**src/rtl/mem_arb_if.sv**
```systemverilog
// Fetch, data and memory request/response bundle for mem_arb.
// slave = arbiter view, master = requesters plus memory (environment) view.
interface mem_arb_if;
    logic        i_req;
    logic [31:0] i_addr;
    logic        i_gnt;
    logic        i_rvalid;
    logic [31:0] i_rdata;
    logic        i_err;

    logic        d_req;
    logic        d_we;
    logic [31:0] d_addr;
    logic [31:0] d_wdata;
    logic [3:0]  d_wstrb;
    logic        d_gnt;
    logic        d_rvalid;
    logic [31:0] d_rdata;
    logic        d_err;

    logic        m_req;
    logic        m_we;
    logic [31:0] m_addr;
    logic [31:0] m_wdata;
    logic [3:0]  m_wstrb;
    logic        m_gnt;
    logic        m_rvalid;
    logic [31:0] m_rdata;

    modport slave (
        input  i_req, i_addr,
        output i_gnt, i_rvalid, i_rdata, i_err,
        input  d_req, d_we, d_addr, d_wdata, d_wstrb,
        output d_gnt, d_rvalid, d_rdata, d_err,
        output m_req, m_we, m_addr, m_wdata, m_wstrb,
        input  m_gnt, m_rvalid, m_rdata
    );

    modport master (
        output i_req, i_addr,
        input  i_gnt, i_rvalid, i_rdata, i_err,
        output d_req, d_we, d_addr, d_wdata, d_wstrb,
        input  d_gnt, d_rvalid, d_rdata, d_err,
        input  m_req, m_we, m_addr, m_wdata, m_wstrb,
        output m_gnt, m_rvalid, m_rdata
    );
endinterface

```
**src/rtl/mem_arb.sv**
```systemverilog
// Two-port (fetch/data) arbiter onto one memory port, one outstanding transaction, data priority with fetch anti-starvation.
// Latency: grant combinational from m_gnt, response earliest the cycle after grant, passed through combinationally.
// Backpressure: requesters hold req/payload until gnt; optional watchdog (MEM_ARB_TIMEOUT_EN) ends a stuck WAIT with err.
module mem_arb #(
    parameter int STARVE_LIMIT = 4,
    parameter int TIMEOUT_CYC  = 255
) (
    input logic       clk,
    input logic       rst,
    mem_arb_if.slave  bus
);

    if (STARVE_LIMIT < 1 || STARVE_LIMIT > 7 || TIMEOUT_CYC < 1 || TIMEOUT_CYC > 255) begin : g_bad_param
        $error("mem_arb: STARVE_LIMIT must be 1..7 and TIMEOUT_CYC 1..255");
    end

    typedef enum logic [1:0] {
        IDLE   = 2'd0,
        WAIT_I = 2'd1,
        WAIT_D = 2'd2
    } state_t;

    localparam logic [2:0] STARVE_MAX = 3'(STARVE_LIMIT);

    state_t     state;
    state_t     state_nxt;
    logic [2:0] starve_cnt;
    logic [2:0] starve_nxt;
    logic       pick_i;
    logic       pick_d;
    logic       timeout;

`ifdef MEM_ARB_TIMEOUT_EN
    localparam logic [7:0] WD_LAST = 8'(TIMEOUT_CYC - 1);

    logic [7:0] wd_cnt;

    // Held at zero in IDLE so every WAIT starts counting from zero.
    always_ff @(posedge clk or posedge rst) begin
        if (rst) begin
            wd_cnt <= 8'd0;
        end else if (state == IDLE) begin
            wd_cnt <= 8'd0;
        end else if (!bus.m_rvalid) begin
            wd_cnt <= wd_cnt + 8'd1;
        end
    end

    assign timeout = (state != IDLE) && (wd_cnt == WD_LAST) && !bus.m_rvalid;
`else
    assign timeout = 1'b0;
`endif

    always_ff @(posedge clk or posedge rst) begin
        if (rst) begin
            state      <= IDLE;
            starve_cnt <= 3'd0;
        end else begin
            state      <= state_nxt;
            starve_cnt <= starve_nxt;
        end
    end

    always_comb begin
        state_nxt    = state;
        starve_nxt   = starve_cnt;
        pick_i       = 1'b0;
        pick_d       = 1'b0;
        bus.m_req    = 1'b0;
        bus.m_we     = 1'b0;
        bus.m_addr   = 32'd0;
        bus.m_wdata  = 32'd0;
        bus.m_wstrb  = 4'd0;
        bus.i_gnt    = 1'b0;
        bus.i_rvalid = 1'b0;
        bus.i_rdata  = 32'd0;
        bus.i_err    = 1'b0;
        bus.d_gnt    = 1'b0;
        bus.d_rvalid = 1'b0;
        bus.d_rdata  = 32'd0;
        bus.d_err    = 1'b0;

        // Outputs are forced low for the whole reset pulse, even with requests present.
        if (!rst) begin
            unique case (state)
                IDLE: begin
                    pick_i = bus.i_req && (!bus.d_req || starve_cnt == STARVE_MAX);
                    pick_d = bus.d_req && !pick_i;
                    if (pick_i) begin
                        bus.m_req   = 1'b1;
                        bus.m_addr  = bus.i_addr;
                        bus.m_wstrb = 4'hF;
                        bus.i_gnt   = bus.m_gnt;
                        if (bus.m_gnt) begin
                            state_nxt  = WAIT_I;
                            starve_nxt = 3'd0;
                        end
                    end else if (pick_d) begin
                        bus.m_req   = 1'b1;
                        bus.m_we    = bus.d_we;
                        bus.m_addr  = bus.d_addr;
                        bus.m_wdata = bus.d_wdata;
                        bus.m_wstrb = bus.d_wstrb;
                        bus.d_gnt   = bus.m_gnt;
                        if (bus.m_gnt) begin
                            state_nxt = WAIT_D;
                            if (!bus.i_req) begin
                                starve_nxt = 3'd0;
                            end else if (starve_cnt != STARVE_MAX) begin
                                starve_nxt = starve_cnt + 3'd1;
                            end
                        end
                    end
                end
                WAIT_I: begin
                    if (bus.m_rvalid) begin
                        bus.i_rvalid = 1'b1;
                        bus.i_rdata  = bus.m_rdata;
                        state_nxt    = IDLE;
                    end else if (timeout) begin
                        bus.i_rvalid = 1'b1;
                        bus.i_err    = 1'b1;
                        state_nxt    = IDLE;
                    end
                end
                WAIT_D: begin
                    if (bus.m_rvalid) begin
                        bus.d_rvalid = 1'b1;
                        bus.d_rdata  = bus.m_rdata;
                        state_nxt    = IDLE;
                    end else if (timeout) begin
                        bus.d_rvalid = 1'b1;
                        bus.d_err    = 1'b1;
                        state_nxt    = IDLE;
                    end
                end
                default: state_nxt = IDLE;
            endcase
        end
    end

endmodule

```
**src/flat_wrapper.sv**
```systemverilog
// flat-port wrapper written by rule: the top's interface ports become plain ports
module mem_arb_flat 
#(
    parameter int STARVE_LIMIT = 4,
    parameter int TIMEOUT_CYC  = 255
)
  (clk, rst, bus_i_req, bus_i_addr, bus_i_gnt, bus_i_rvalid, bus_i_rdata, bus_i_err, bus_d_req, bus_d_we, bus_d_addr, bus_d_wdata, bus_d_wstrb, bus_d_gnt, bus_d_rvalid, bus_d_rdata, bus_d_err, bus_m_req, bus_m_we, bus_m_addr, bus_m_wdata, bus_m_wstrb, bus_m_gnt, bus_m_rvalid, bus_m_rdata);
  mem_arb_if bus_i ();
  input logic clk;
  input logic rst;
  input wire logic [$bits(bus_i.i_req)-1:0] bus_i_req;
  input wire logic [$bits(bus_i.i_addr)-1:0] bus_i_addr;
  output wire logic [$bits(bus_i.i_gnt)-1:0] bus_i_gnt;
  output wire logic [$bits(bus_i.i_rvalid)-1:0] bus_i_rvalid;
  output wire logic [$bits(bus_i.i_rdata)-1:0] bus_i_rdata;
  output wire logic [$bits(bus_i.i_err)-1:0] bus_i_err;
  input wire logic [$bits(bus_i.d_req)-1:0] bus_d_req;
  input wire logic [$bits(bus_i.d_we)-1:0] bus_d_we;
  input wire logic [$bits(bus_i.d_addr)-1:0] bus_d_addr;
  input wire logic [$bits(bus_i.d_wdata)-1:0] bus_d_wdata;
  input wire logic [$bits(bus_i.d_wstrb)-1:0] bus_d_wstrb;
  output wire logic [$bits(bus_i.d_gnt)-1:0] bus_d_gnt;
  output wire logic [$bits(bus_i.d_rvalid)-1:0] bus_d_rvalid;
  output wire logic [$bits(bus_i.d_rdata)-1:0] bus_d_rdata;
  output wire logic [$bits(bus_i.d_err)-1:0] bus_d_err;
  output wire logic [$bits(bus_i.m_req)-1:0] bus_m_req;
  output wire logic [$bits(bus_i.m_we)-1:0] bus_m_we;
  output wire logic [$bits(bus_i.m_addr)-1:0] bus_m_addr;
  output wire logic [$bits(bus_i.m_wdata)-1:0] bus_m_wdata;
  output wire logic [$bits(bus_i.m_wstrb)-1:0] bus_m_wstrb;
  input wire logic [$bits(bus_i.m_gnt)-1:0] bus_m_gnt;
  input wire logic [$bits(bus_i.m_rvalid)-1:0] bus_m_rvalid;
  input wire logic [$bits(bus_i.m_rdata)-1:0] bus_m_rdata;
  assign bus_i.i_req = bus_i_req;
  assign bus_i.i_addr = bus_i_addr;
  assign bus_i_gnt = bus_i.i_gnt;
  assign bus_i_rvalid = bus_i.i_rvalid;
  assign bus_i_rdata = bus_i.i_rdata;
  assign bus_i_err = bus_i.i_err;
  assign bus_i.d_req = bus_d_req;
  assign bus_i.d_we = bus_d_we;
  assign bus_i.d_addr = bus_d_addr;
  assign bus_i.d_wdata = bus_d_wdata;
  assign bus_i.d_wstrb = bus_d_wstrb;
  assign bus_d_gnt = bus_i.d_gnt;
  assign bus_d_rvalid = bus_i.d_rvalid;
  assign bus_d_rdata = bus_i.d_rdata;
  assign bus_d_err = bus_i.d_err;
  assign bus_m_req = bus_i.m_req;
  assign bus_m_we = bus_i.m_we;
  assign bus_m_addr = bus_i.m_addr;
  assign bus_m_wdata = bus_i.m_wdata;
  assign bus_m_wstrb = bus_i.m_wstrb;
  assign bus_i.m_gnt = bus_m_gnt;
  assign bus_i.m_rvalid = bus_m_rvalid;
  assign bus_i.m_rdata = bus_m_rdata;
  mem_arb #(.STARVE_LIMIT(STARVE_LIMIT), .TIMEOUT_CYC(TIMEOUT_CYC)) u_core (.clk(clk), .rst(rst), .bus(bus_i));
endmodule
```
**config.mk**
```make
export PLATFORM = asap7
export DESIGN_NAME = mem_arb_flat
export DESIGN_NICKNAME = d
export VERILOG_FILES = /design/src/rtl/mem_arb_if.sv /design/src/rtl/mem_arb.sv /design/src/flat_wrapper.sv
export SDC_FILE = /design/constraint.sdc
export NUM_CORES = 1
export LEC_CHECK = 0
export BUFFER_PORTS_ARGS = -buffer_cell BUFx2_ASAP7_75t_R
export CORE_MARGIN = 3
export CORE_UTILIZATION = 37
export CORNER = TC
export DETAILED_ROUTE_END_ITERATION = 8
export GPL_ROUTABILITY_DRIVEN = 0
export HOLD_SLACK_MARGIN = 15.0
export PLACE_DENSITY = 0.88
export SYNTH_ARGS = -nofsm -noshare
export SYNTH_HDL_FRONTEND = slang
export SYNTH_SLANG_ARGS = --single-unit
```
**constraint.sdc**
```tcl
# times in ps, capacitances in fF
create_clock -name clk -period 540 [get_ports clk]
set_clock_uncertainty 15 [all_clocks]
set_input_delay 0 -clock clk [delete_from_list [all_inputs] [get_ports clk]]
set_output_delay 0 -clock clk [all_outputs]
set_load 2 [all_outputs]
```
==> results.md, run 1 <==
* Status: completed
* Vias in the first global route at 3507
* Dominant cell type by area after synthesis: AND2x2
* Pre-CTS WS at between 150 and 200 ps
* Setup ws final at 128 ps
* Synth warn at 1
* Routed len/inst at 3.01 um
* CP max FO at 35
* Area after DPL at roughly 46 um2
* Post-synthesis sequential area ratio at ~7.0%
* Routed WL at 1.81 mm
* N_diodes at 0
* Min Tclk post-route at between 400 and 500 ps
* Core Area at between 60 and 70 um2
* CTS sink cnt at 5
* Worst-path clk slew at between 10 and 15 ps
* DR iter-0 viols at 104
* Die area at around 210 um2
* Final Hold Vio Count at 0
* Antenna violation net count after detailed routing at 0
* Drt drc at 0
* Slew @ Worst Pin at 226 ps
* Post-synthesis cell area at 27.0 um2
* Max clock buf depth at 2
* Peak VDD IR at approximately 1000 uV
* Post-synth top area share at 34.0%
* Max-Cap Viols at 0
* Share of cells above drive strength 1 at between 70% and 80%
* Worst min-delay path category: primary input to async pin
* Htree depth at 1
* FP Rows at 30
* Setup TNS at 0 ps
* Final Setup Violations at 0
* Synth area leaders: AND2x2 34%, AND4x1 13%, AND3x1 11%, AO21x2 7.9%, DFFASRHQNx1 7.0%
* Fin util at between 60% and 70%
* Largest net degree at the start of global routing at 44
* Power Density at 2930 mW/mm2
* Worst EP required at 525 ps
* CTS buffer count at 3
* First-pass GRT wire length at 2.40 mm
* Drt pass-1 iters at 4
* Tcrit/Tclk final at 76.4%
* Syn Inst Count at 280
* Clock Latency Late Sink at 37 ps
* Die X at 14.5 um
* WS Path Type: flop to primary output
* Top Ports at between 200 and 300
* Starting Density at 39.4%
* CTS tree: built
* Clk root buf: BUFx2
* Hpwl dp at between 1.5 and 2 mm
* Global route total overflow at 0
* Post-CTS sizing at 0
* Chip height at 14.5 um
* Slew headroom at 29.5%
* Startpoint Class: flop
* Final Instance Area at about 47 um2
* CP endpoint kind: primary output
* Slew Limit Fails at 0
* CP arrival at 397 ps
* Lkg Pwr at about 54 nW
* Area growth syn-to-layout at 75.0%
* Via count at roughly 3800
* Distinct cells, synth at 30
* RSZ-0062 raised after global routing: false
* Via density per instance at roughly 6.4
* Fmax at 2.42 GHz
* Port bufs at approximately 280
* Avg Cell Area, Syn at 0.0965 um2
* Nets at 681
* #FFs+latches synth at 5
* GRT Resource Usage Total at under 10%
[layout by cell type (no fill, tap or decap), types with 2 or more instances in the layout]
cell type / netlist / layout
AO21x2: 21 / 21
INVx1: 7 / 7
AO21x1: 16 / 16
TIELOx1: 1 / 2
OA21x2: 6 / 6
OR4x1: 2 / 2
AND4x1: 34 / 34
AND3x1: 33 / 33
BUFx2: 16 / 289
TIEHIx1: 1 / 5
DFFASRHQNx1: 5 / 5
AND2x2: 105 / 105
[registers in the layout, indices dropped and copies added, names as in the netlist]
| signal | flops |
|---|---|
| u_core.starve_cnt | 3 |
| u_core.state | 2 |
[Yosys cell counts]
library cell,instances
AND2x2,105
AND4x1,34
AND3x1,33
AO21x2,21
AO21x1,16
BUFx2,16
BUFx3,14
INVx1,7
OA21x2,6
DFFASRHQNx1,5
BUFx4f,2
BUFx6f,2
OR4x1,2
AND3x4,1
AND4x2,1
AND5x1,1
AO22x1,1
AO22x2,1
AO31x2,1
AO32x1,1
INVx2,1
INVx4,1
NAND2x1,1
OA211x2,1
OAI21x1,1
OAI22x1,1
OR3x1,1
TIEHIx1,1
TIELOx1,1
XNOR2x2,1
[critical path, stage by stage (launching register included)]
cell and delay (ps):
DFFASRHQNx1 71, INVx1 25, AO31x2 72, NAND2x1 106, AO21x2 56, BUFx2 24
[final timing paths]
path / cells past startpoint / slack (ps) / startpoint / to
worst max-delay path: 5 / 128 / u_core.starve_cnt[2] / bus_m_addr[28]
worst min-delay path: 6 / 27 / rst / u_core.state[0]
worst max register to register: 4 / 177 / u_core.starve_cnt[2] / u_core.state[1]
worst min register to register: 2 / 69 / u_core.starve_cnt[2] / u_core.starve_cnt[2]
max in group asynchronous: 6 / 461 / rst / u_core.starve_cnt[0]
min in group clk: 4 / 28 / bus_m_gnt / u_core.state[1]
[metrics by stage]
stage | power [W] | cells | hold slack, ps
2_1_floorplan | 0.0000884 | 285 | -31.7
3_3_place_gp | 0.000124 | 588 | -5.04
3_5_place_dp | 0.000125 | 588 | -4.90
4_1_cts | 0.000139 | 601 | 26.6
5_1_grt | 0.000145 | 601 | 27.5
6_report | 0.000138 | 601 | 26.9
[report_power, final]
part | total, W | internal [W] | switching (W)
clock | 0.0000122 | 0.00000740 | 0.00000479
sequential | 0.0000147 | 0.0000112 | 0.00000352
combinational | 0.000112 | 0.0000569 | 0.0000546
total | 0.000138 | 0.0000755 | 0.0000629
[cell families (layout without fill, tap and decap cells)]
logic type	Yosys count	after routing	synth area share, %
AND/OR/NAND/NOR	179	179	60.5
AO/OA/AOI/OAI	50	50	19.1
buffers and inverters	43	299	12.5
flip-flops	5	5	7.01
other	2	7	0.324
XOR/XNOR	1	1	0.593
[timing repair]
action | 4_1_cts | 5_1_grt
hold buffers | 9 | 0
hold endpoints to repair | 9 | 0
setup buffers | 0 | 0
[layer usage]
layer  global-route usage, %  vias up  wire length (um)
M3                      15.2      411               642
M2                      13.8     1813               461
M7                         0        -                 0
M4                      13.1      127               487
M1                         -     1478                 -
M6                         0        0                 0
M5                      6.22        0               216
[final cells by class]
| cell class | instances | area (um2) |
|---|---|---|
| fillers | 398 | 21.4 |
| inverters | 9 | 0.452 |
| clock buffers | 4 | 0.292 |
| well taps | 60 | 1.75 |
| flip-flops and latches | 5 | 1.90 |
| repair buffers | 286 | 20.9 |
| multi-input cells | 230 | 21.7 |
| tie cells | 7 | 0.306 |
Note: power is estimated with default switching activity, not from simulation.
==> run 2: changes to the inputs <==
--- a/config.mk
+++ b/config.mk
@@ -7,12 +7,12 @@
 export LEC_CHECK = 0
 export BUFFER_PORTS_ARGS = -buffer_cell BUFx2_ASAP7_75t_R
 export CORE_MARGIN = 3
-export CORE_UTILIZATION = 37
+export CORE_UTILIZATION = 35
 export CORNER = TC
 export DETAILED_ROUTE_END_ITERATION = 8
 export GPL_ROUTABILITY_DRIVEN = 0
 export HOLD_SLACK_MARGIN = 15.0
-export PLACE_DENSITY = 0.88
+export PLACE_DENSITY = 0.84
 export SYNTH_ARGS = -nofsm -noshare
 export SYNTH_HDL_FRONTEND = slang
 export SYNTH_SLANG_ARGS = --single-unit
==> constraint.sdc (replaced) <==
# times in ps, capacitances in fF
create_clock -name clk -period 430 [get_ports clk]
set_clock_uncertainty 15 [all_clocks]
set_input_delay 0 -clock clk [delete_from_list [all_inputs] [get_ports clk]]
set_output_delay 0 -clock clk [all_outputs]
set_load 2 [all_outputs]
==> run 2 against run 1 <==
Flip-flop and latch count stayed put. Design area is 0.52% higher. Sequential share of layout area hardly changed. Worst hold slack worse by 9.5 ps. Core utilization is 3.9 points lower. Highest routed layer unchanged.
==> results.md, run 2 (synthesized netlist as in run 1, its figures left out) <==
* Worst EP required at 415 ps (was 525 ps)
* Worst min-delay path category: primary input to flop (was primary input to async pin)
* FP Rows at 31 (was 30)
* Path depth of the worst reg2reg path at 6 (was 4)
* Status: completed (unchanged)
* Setup TNS at 0 ps (unchanged)
* CTS buffer count at 3 (unchanged)
* Startpoint Class: flop (unchanged)
* N_diodes at 0 (unchanged)
* Drt drc at 0 (unchanged)
* Final Setup Violations at 0 (unchanged)
* Fmax at 2.90 GHz
* Core Area at 73.2 um2 (was 68.7 um2)
* Via count at 3754 (was 3829)
* CP arrival at 330 ps (was 397 ps)
* Top flop regs: u_core.starve_cnt x3, u_core.state x2 (unchanged)
* Crit-path max cell delay at 81 ps (was 106 ps)
* Starting Density at 36.9% (was 39.4%)
* CTS sink cnt at 5 (unchanged)
* Slew @ Worst Pin at 200 ps (was 226 ps)
* Nets at 683 (was 681)
* Share of cells above drive strength 1 at 79.6% (was 79.5%)
* Max-Cap Viols at 0 (unchanged)
* CP max FO at 55 (was 35)
* R2R Setup Slk at 133 ps (was 177 ps)
* Max clock buf depth at 2 (unchanged)
* Hpwl dp at 1.58 mm (was 1.61 mm)
* Worst R2R Start: u_core.starve_cnt[2] (unchanged)
* Die X at 14.8 um (was 14.5 um)
* Top Ports at 279 (unchanged)
* Slew headroom at 37.6% (was 29.5%)
* Most frequent cells in the layout: 288 x BUFx2, 105 x AND2x2, 34 x AND4x1, 33 x AND3x1, 21 x AO21x2 (was 289 x BUFx2, 105 x AND2x2, 34 x AND4x1, 33 x AND3x1, 21 x AO21x2)
* Routed len/inst at 2.90 um (was 3.01 um)
* First-pass GRT wire length at 2.31 mm (was 2.40 mm)
* Via density per instance at 6.20 (was 6.37)
* Htree depth at 1 (unchanged)
* Crit-path slowest cell: AND3x1 (was NAND2x1)
* Lkg Pwr at 54.1 nW (was 53.8 nW)
* CTS tree: built (unchanged)
* WS Path Type: flop to primary output (unchanged)
* Clk root buf: BUFx2 (unchanged)
* Largest net degree at the start of global routing at 56 (was 44)
* Max FFs per register at 3 (unchanged)
* Final Hold Vio Count at 0 (unchanged)
* CP endpoint kind: primary output (unchanged)
* Min Tclk post-route at 345 ps
* Routed WL at 1.76 mm (was 1.81 mm)
* Worst Setup SP: u_core.state[0] (was u_core.starve_cnt[2])
* Clock Latency Late Sink at 36 ps (was 37 ps)
* Area growth syn-to-layout at 75.9% (was 75.0%)
* M4 routed WL at 496 um (was 487 um)
* Total chip power at 0.000173 W (was 0.000138 W)
* Port bufs at 276 (unchanged)
* Reg-to-Reg End: u_core.state[0] (was u_core.state[1])
* Antenna violation net count after detailed routing at 0 (unchanged)
* Critical-path cell list: AND3x1 -> BUFx6f -> AND4x1 -> AO21x1 -> BUFx2 (was INVx1 -> AO31x2 -> NAND2x1 -> AO21x2 -> BUFx2)
* RSZ-0062 raised after global routing: false (unchanged)
* Power Density at 3640 mW/mm2 (was 2930 mW/mm2)
* Reg with most FFs: u_core.starve_cnt (unchanged)
* Drt pass-1 iters at 4 (unchanged)
* Die area at 219 um2 (was 212 um2)
* Vias in the first global route at 3520 (was 3507)
* Hold Startpoint: bus_m_rvalid
* Tcrit/Tclk final at 80.3%
* Max layer used: M5 (unchanged)
* Post-CTS setup buffers at 0 (unchanged)
* M2 WL at 423 um (was 461 um)
* CP endpoint: bus_m_addr[5] (was bus_m_addr[28])
* Global route total overflow at 0 (unchanged)
* DR iter-0 viols at 121 (was 104)
* Chip height at 14.8 um (was 14.5 um)
* WL M3 at 595 um (was 642 um)
* GRT Resource Usage Total at 8.89% (was 9.54%)
* Slew Limit Fails at 0 (unchanged)
* Worst-path clk slew at 12 ps (was 14 ps)
* Peak VDD IR at 1260 uV (was 1010 uV)
* Commonest non-fill, non-tap cell in the layout: BUFx2 (unchanged)
-- run 2: layout make-up --
class	count	area, um2
Tap cell	62	1.81
Timing Repair Buffer	288	21.1
Clock buffer	4	0.292
Inverter	9	0.452
Sequential cell	5	1.90
Tie cell	7	0.306
Multi-Input combinational cell	230	21.7
Fill cell	471	25.7
-- run 2: per-stage QoR --
| step | hold slack [ps] | setup slack [ps] | cell area, um2 | std cells | util (%) |
|---|---|---|---|---|---|
| 3_5_place_dp | -4.13 | 133 | 46.7 | 593 | 63.7 |
| 4_1_cts | 16.8 | 92.0 | 47.5 | 605 | 64.9 |
| 6_report | 17.3 | 84.7 | 47.5 | 605 | 64.9 |
| 5_1_grt | 20.8 | 72.7 | 47.5 | 605 | 64.9 |
| 3_3_place_gp | -4.95 | 138 | 46.7 | 593 | 63.7 |
| 2_1_floorplan | -31.7 | 199 | 27.3 | 285 | - |
-- run 2: critical path: cells and delay by family, from the launching register on --
kind	cells	cell delay [ps]
buffers and inverters	2	78
AOI/OAI and AO/OA	1	17
and+or+nand+nor	2	118
DFF	1	67
-- run 2: power breakdown --
part | switching (W) | total [W] | internal, W
clock | 0.00000570 | 0.0000150 | 0.00000929
combinational | 0.0000684 | 0.000140 | 0.0000716
sequential | 0.00000417 | 0.0000182 | 0.0000140
total | 0.0000782 | 0.000173 | 0.0000950
-- run 2: worst min-delay path by stage --
stage / to / slack [ps] / cells after the start
6_report: u_core.state[1] / 17 / 5
5_1_grt: u_core.state[1] / 21 / 5
4_1_cts: u_core.state[1] / 17 / 5
3_5_place_dp: u_core.starve_cnt[2] / -4 / 2
3_3_place_gp: u_core.starve_cnt[0] / -5 / 2
2_1_floorplan: u_core.starve_cnt[0] / -32 / 1
-- run 2: what timing repair did --
item                                    in CTS  in global routing
gates resized for setup                      0                  0
hold endpoints to repair                     9                  0
hold buffers                                 8                  0
endpoints found under the setup margin       0                  0
-- run 2: layer usage --
layer	vias to the layer above	GRT usage, %
M1	1482	-
M2	1756	12.7
M3	391	13.4
M4	125	12.5
M5	0	6.65
M6	0	0
M7	-	0
==> run 3: changes to the inputs <==
--- a/config.mk
+++ b/config.mk
@@ -7,12 +7,12 @@
 export LEC_CHECK = 0
 export BUFFER_PORTS_ARGS = -buffer_cell BUFx2_ASAP7_75t_R
 export CORE_MARGIN = 3
-export CORE_UTILIZATION = 35
+export CORE_UTILIZATION = 31
 export CORNER = TC
 export DETAILED_ROUTE_END_ITERATION = 8
 export GPL_ROUTABILITY_DRIVEN = 0
 export HOLD_SLACK_MARGIN = 15.0
-export PLACE_DENSITY = 0.84
+export PLACE_DENSITY = 0.79
 export SYNTH_ARGS = -nofsm -noshare
 export SYNTH_HDL_FRONTEND = slang
 export SYNTH_SLANG_ARGS = --single-unit
==> constraint.sdc (replaced) <==
# times in ps, capacitances in fF
create_clock -name clk -period 300 [get_ports clk]
set_clock_uncertainty 15 [all_clocks]
set_input_delay 0 -clock clk [delete_from_list [all_inputs] [get_ports clk]]
set_output_delay 0 -clock clk [all_outputs]
set_load 2 [all_outputs]
==> run 3 against run 2 <==
Count of clock-buffer cells in the layout unchanged. Sequential power up 34%. Power up 48%. Setup slack worse by 78 ps. Register-to-register slack worse by 100 ps. Sequential share of layout area down 0.090 points. Clock power up 45%. First-iteration DRC count up 17%. Via count up 2.6%. Critical endpoint is now bus_m_addr[20]. Largest cell class is now buffers.
==> results.md, run 3 (synthesized netlist as in run 1, its figures left out) <==
* Setup ws final at 6.55 ps (was 84.7 ps)
* Power Density at 5290 mW/mm2 (was 3640 mW/mm2)
* First-pass GRT wire length at 2.37 mm (was 2.31 mm)
* Vias in the first global route at 3735 (was 3520)
* Crit-path slowest cell: DFFASRHQNx1 (was AND3x1)
* GRT Resource Usage Total at 8.42% (was 8.89%)
* Slew Limit Fails at 0 (unchanged)
* Delay-heaviest family, CP: simple AND/OR/NAND/NOR gates (unchanged)
* Chip height at 15.3 um (was 14.8 um)
* Pre-CTS WS at 31.9 ps (was 133 ps)
* Max FFs per register at 3 (unchanged)
* R2R Setup Slk at 31 ps (was 133 ps)
* Register area at 1.90 um2 (unchanged)
* Worst R2R Start: u_core.starve_cnt[2] (unchanged)
* M4 routed WL at 513 um (was 496 um)
* M2 WL at 423 um (unchanged)
* Area growth syn-to-layout at 79.9% (was 75.9%)
* Max-Cap Viols at 0 (unchanged)
* WL M3 at 577 um (was 595 um)
* Largest net degree at the start of global routing at 55 (was 56)
* Hold depth at 4 (was 5)
* Top Ports at 279 (unchanged)
* Fmax at between 3 and 4 GHz
* Die X at 15.3 um (was 14.8 um)
* Final Hold Vio Count at 0 (unchanged)
* Core Area at 82.8 um2 (was 73.2 um2)
* Critical-path cell list: AND3x2 -> BUFx10 -> AND4x1 -> AO21x2 -> BUFx2 (was AND3x1 -> BUFx6f -> AND4x1 -> AO21x1 -> BUFx2)
* Commonest non-fill, non-tap cell in the layout: BUFx2 (unchanged)
* Lkg Pwr at 55.7 nW (was 54.1 nW)
* CP endpoint kind: primary output (unchanged)
* CP arrival at 278 ps (was 330 ps)
* Drt drc at 0 (unchanged)
* Peak VDD IR at 1690 uV (was 1260 uV)
* Setup TNS at 0 ps (unchanged)
* Die area at 235 um2 (was 219 um2)
* DR iter-0 viols at 141 (was 121)
* FP Rows at 33 (was 31)
* Drt pass-1 iters at 4 (unchanged)
* Reg with most FFs: u_core.starve_cnt (unchanged)
* Startpoint Class: flop (unchanged)
* CP max FO at 54 (was 55)
* Via count at 3852 (was 3754)
* Final Setup Violations at 0 (unchanged)
* Tcrit/Tclk final at 97.8%
* WHS Endpoint: u_core.starve_cnt[0] (was u_core.state[1])
* Routed len/inst at 2.86 um (was 2.90 um)
* Antenna violation net count after detailed routing at 0 (unchanged)
* Crit path buf inv count at 2 (unchanged)
* Routed WL at 1.77 mm (was 1.76 mm)
* WS Path Type: flop to primary output (unchanged)
* Path depth of the worst reg2reg path at 6 (unchanged)
* Area of the multi-input gates at 21.7 um2 (about the same)
* Global route total overflow at 0 (unchanged)
* CTS sink cnt at 5 (unchanged)
* CTS tree: built (unchanged)
* Min Tclk post-route at 293 ps
* Top flop regs: u_core.starve_cnt x3, u_core.state x2 (unchanged)
* Share of cells above drive strength 1 at 80.1% (was 79.6%)
* Nets at 693 (was 683)
* Hold Startpoint: bus_m_gnt (was bus_m_rvalid)
* Port bufs at 276 (unchanged)
* Slew headroom at 77.9% (was 37.6%)
* Max clock buf depth at 2 (unchanged)
* Worst min-delay path category: primary input to flop (unchanged)
* Area after DPL at 47.4 um2 (was 46.7 um2)
* Most frequent cells in the layout: 288 x BUFx2, 105 x AND2x2, 34 x AND4x1, 32 x AND3x1, 21 x AO21x2 (was 288 x BUFx2, 105 x AND2x2, 34 x AND4x1, 33 x AND3x1, 21 x AO21x2)
* Clk root buf: BUFx2 (unchanged)
* Worst EP required at 285 ps (was 415 ps)
* Worst-path clk slew at 13 ps (was 12 ps)
* Fin util at 58.8% (was 64.9%)
* Via density per instance at 6.22 (was 6.20)
* Final Instance Area at 48.6 um2 (was 47.5 um2)
* Total chip power at 0.000257 W (was 0.000173 W)
* Status: completed (unchanged)
* Slew @ Worst Pin at 70.8 ps (was 200 ps)
* Htree depth at 1 (unchanged)
* Starting Density at 32.7% (was 36.9%)
* Hpwl dp at 1.60 mm (was 1.58 mm)
* Crit-path max cell delay at 68 ps (was 81 ps)
* Fill count at 475 (was 471)
* CTS buffer count at 3 (unchanged)
* N_diodes at 0 (unchanged)
* Clock Latency Late Sink at 37 ps (was 36 ps)
* Reg-to-Reg End: u_core.state[0] (unchanged)
==> run 3: stage by stage <==
step,hold WS (ps),instances
6_report,15.5,619
5_1_grt,15.3,619
4_1_cts,16.0,617
3_5_place_dp,-4.29,604
3_3_place_gp,-4.60,604
2_1_floorplan,-31.7,285
==> run 3: area by class of cell <==
class                           count  share of cell area, %
Timing Repair Buffer              298                   45.4
Multi-Input combinational cell    230                   44.6
Tap cell                           66                   3.96
Sequential cell                     5                   3.90
Inverter                            9                  0.929
Tie cell                            7                  0.629
Clock buffer                        4                  0.600
==> run 3: how the worst max path moves through the flow <==
| stage | startpoint | end | slack [ps] | cells past startpoint |
|---|---|---|---|---|
| floorplan | u_core.starve_cnt[2] | u_core.state[1] | 69 | 5 |
| global placement | u_core.starve_cnt[2] | u_core.state[0] | 38 | 5 |
| detailed placement | u_core.starve_cnt[2] | u_core.state[0] | 32 | 5 |
| CTS | u_core.starve_cnt[0] | bus_m_wdata[30] | 0.1 | 5 |
| global route | u_core.starve_cnt[2] | bus_m_addr[9] | -0.4 | 6 |
| finish | u_core.state[1] | bus_m_addr[20] | 7 | 5 |
==> run 3: worst register-to-register path: stages, from the launching register on <==
cell and delay, ps:
DFFASRHQNx1 71, INVx1 25, AO31x2 35, BUFx4f 31, AND4x2 40, AO21x1 17, BUFx2 17
==> run 3: timing repair <==
action                     in CTS  in global routing
hold endpoints to repair        9                  0
setup endpoints to repair      16                 62
hold buffers                    8                  0
gates resized for setup         1                  3
setup buffers                   1                  2
==> run 3: power breakdown <==
| part | internal [W] | switching (W) | leakage (nW) | total, W |
|---|---|---|---|---|
| Combinational | 0.000109 | 0.000102 | 54.6 | 0.000211 |
| Clock | 0.0000133 | 0.00000834 | 0.273 | 0.0000217 |
| Sequential | 0.0000201 | 0.00000422 | 0.760 | 0.0000243 |
==> run 3: routing by layer <==
metal  GRT usage, %  part of all wire [%]  up-vias
M1                -                     -     1502
M2             11.9                    24     1785
M3             12.5                    33      420
M4             11.9                    29      139
M5             6.69                    14        4
M6                0                     0        2
M7                0                     0        -
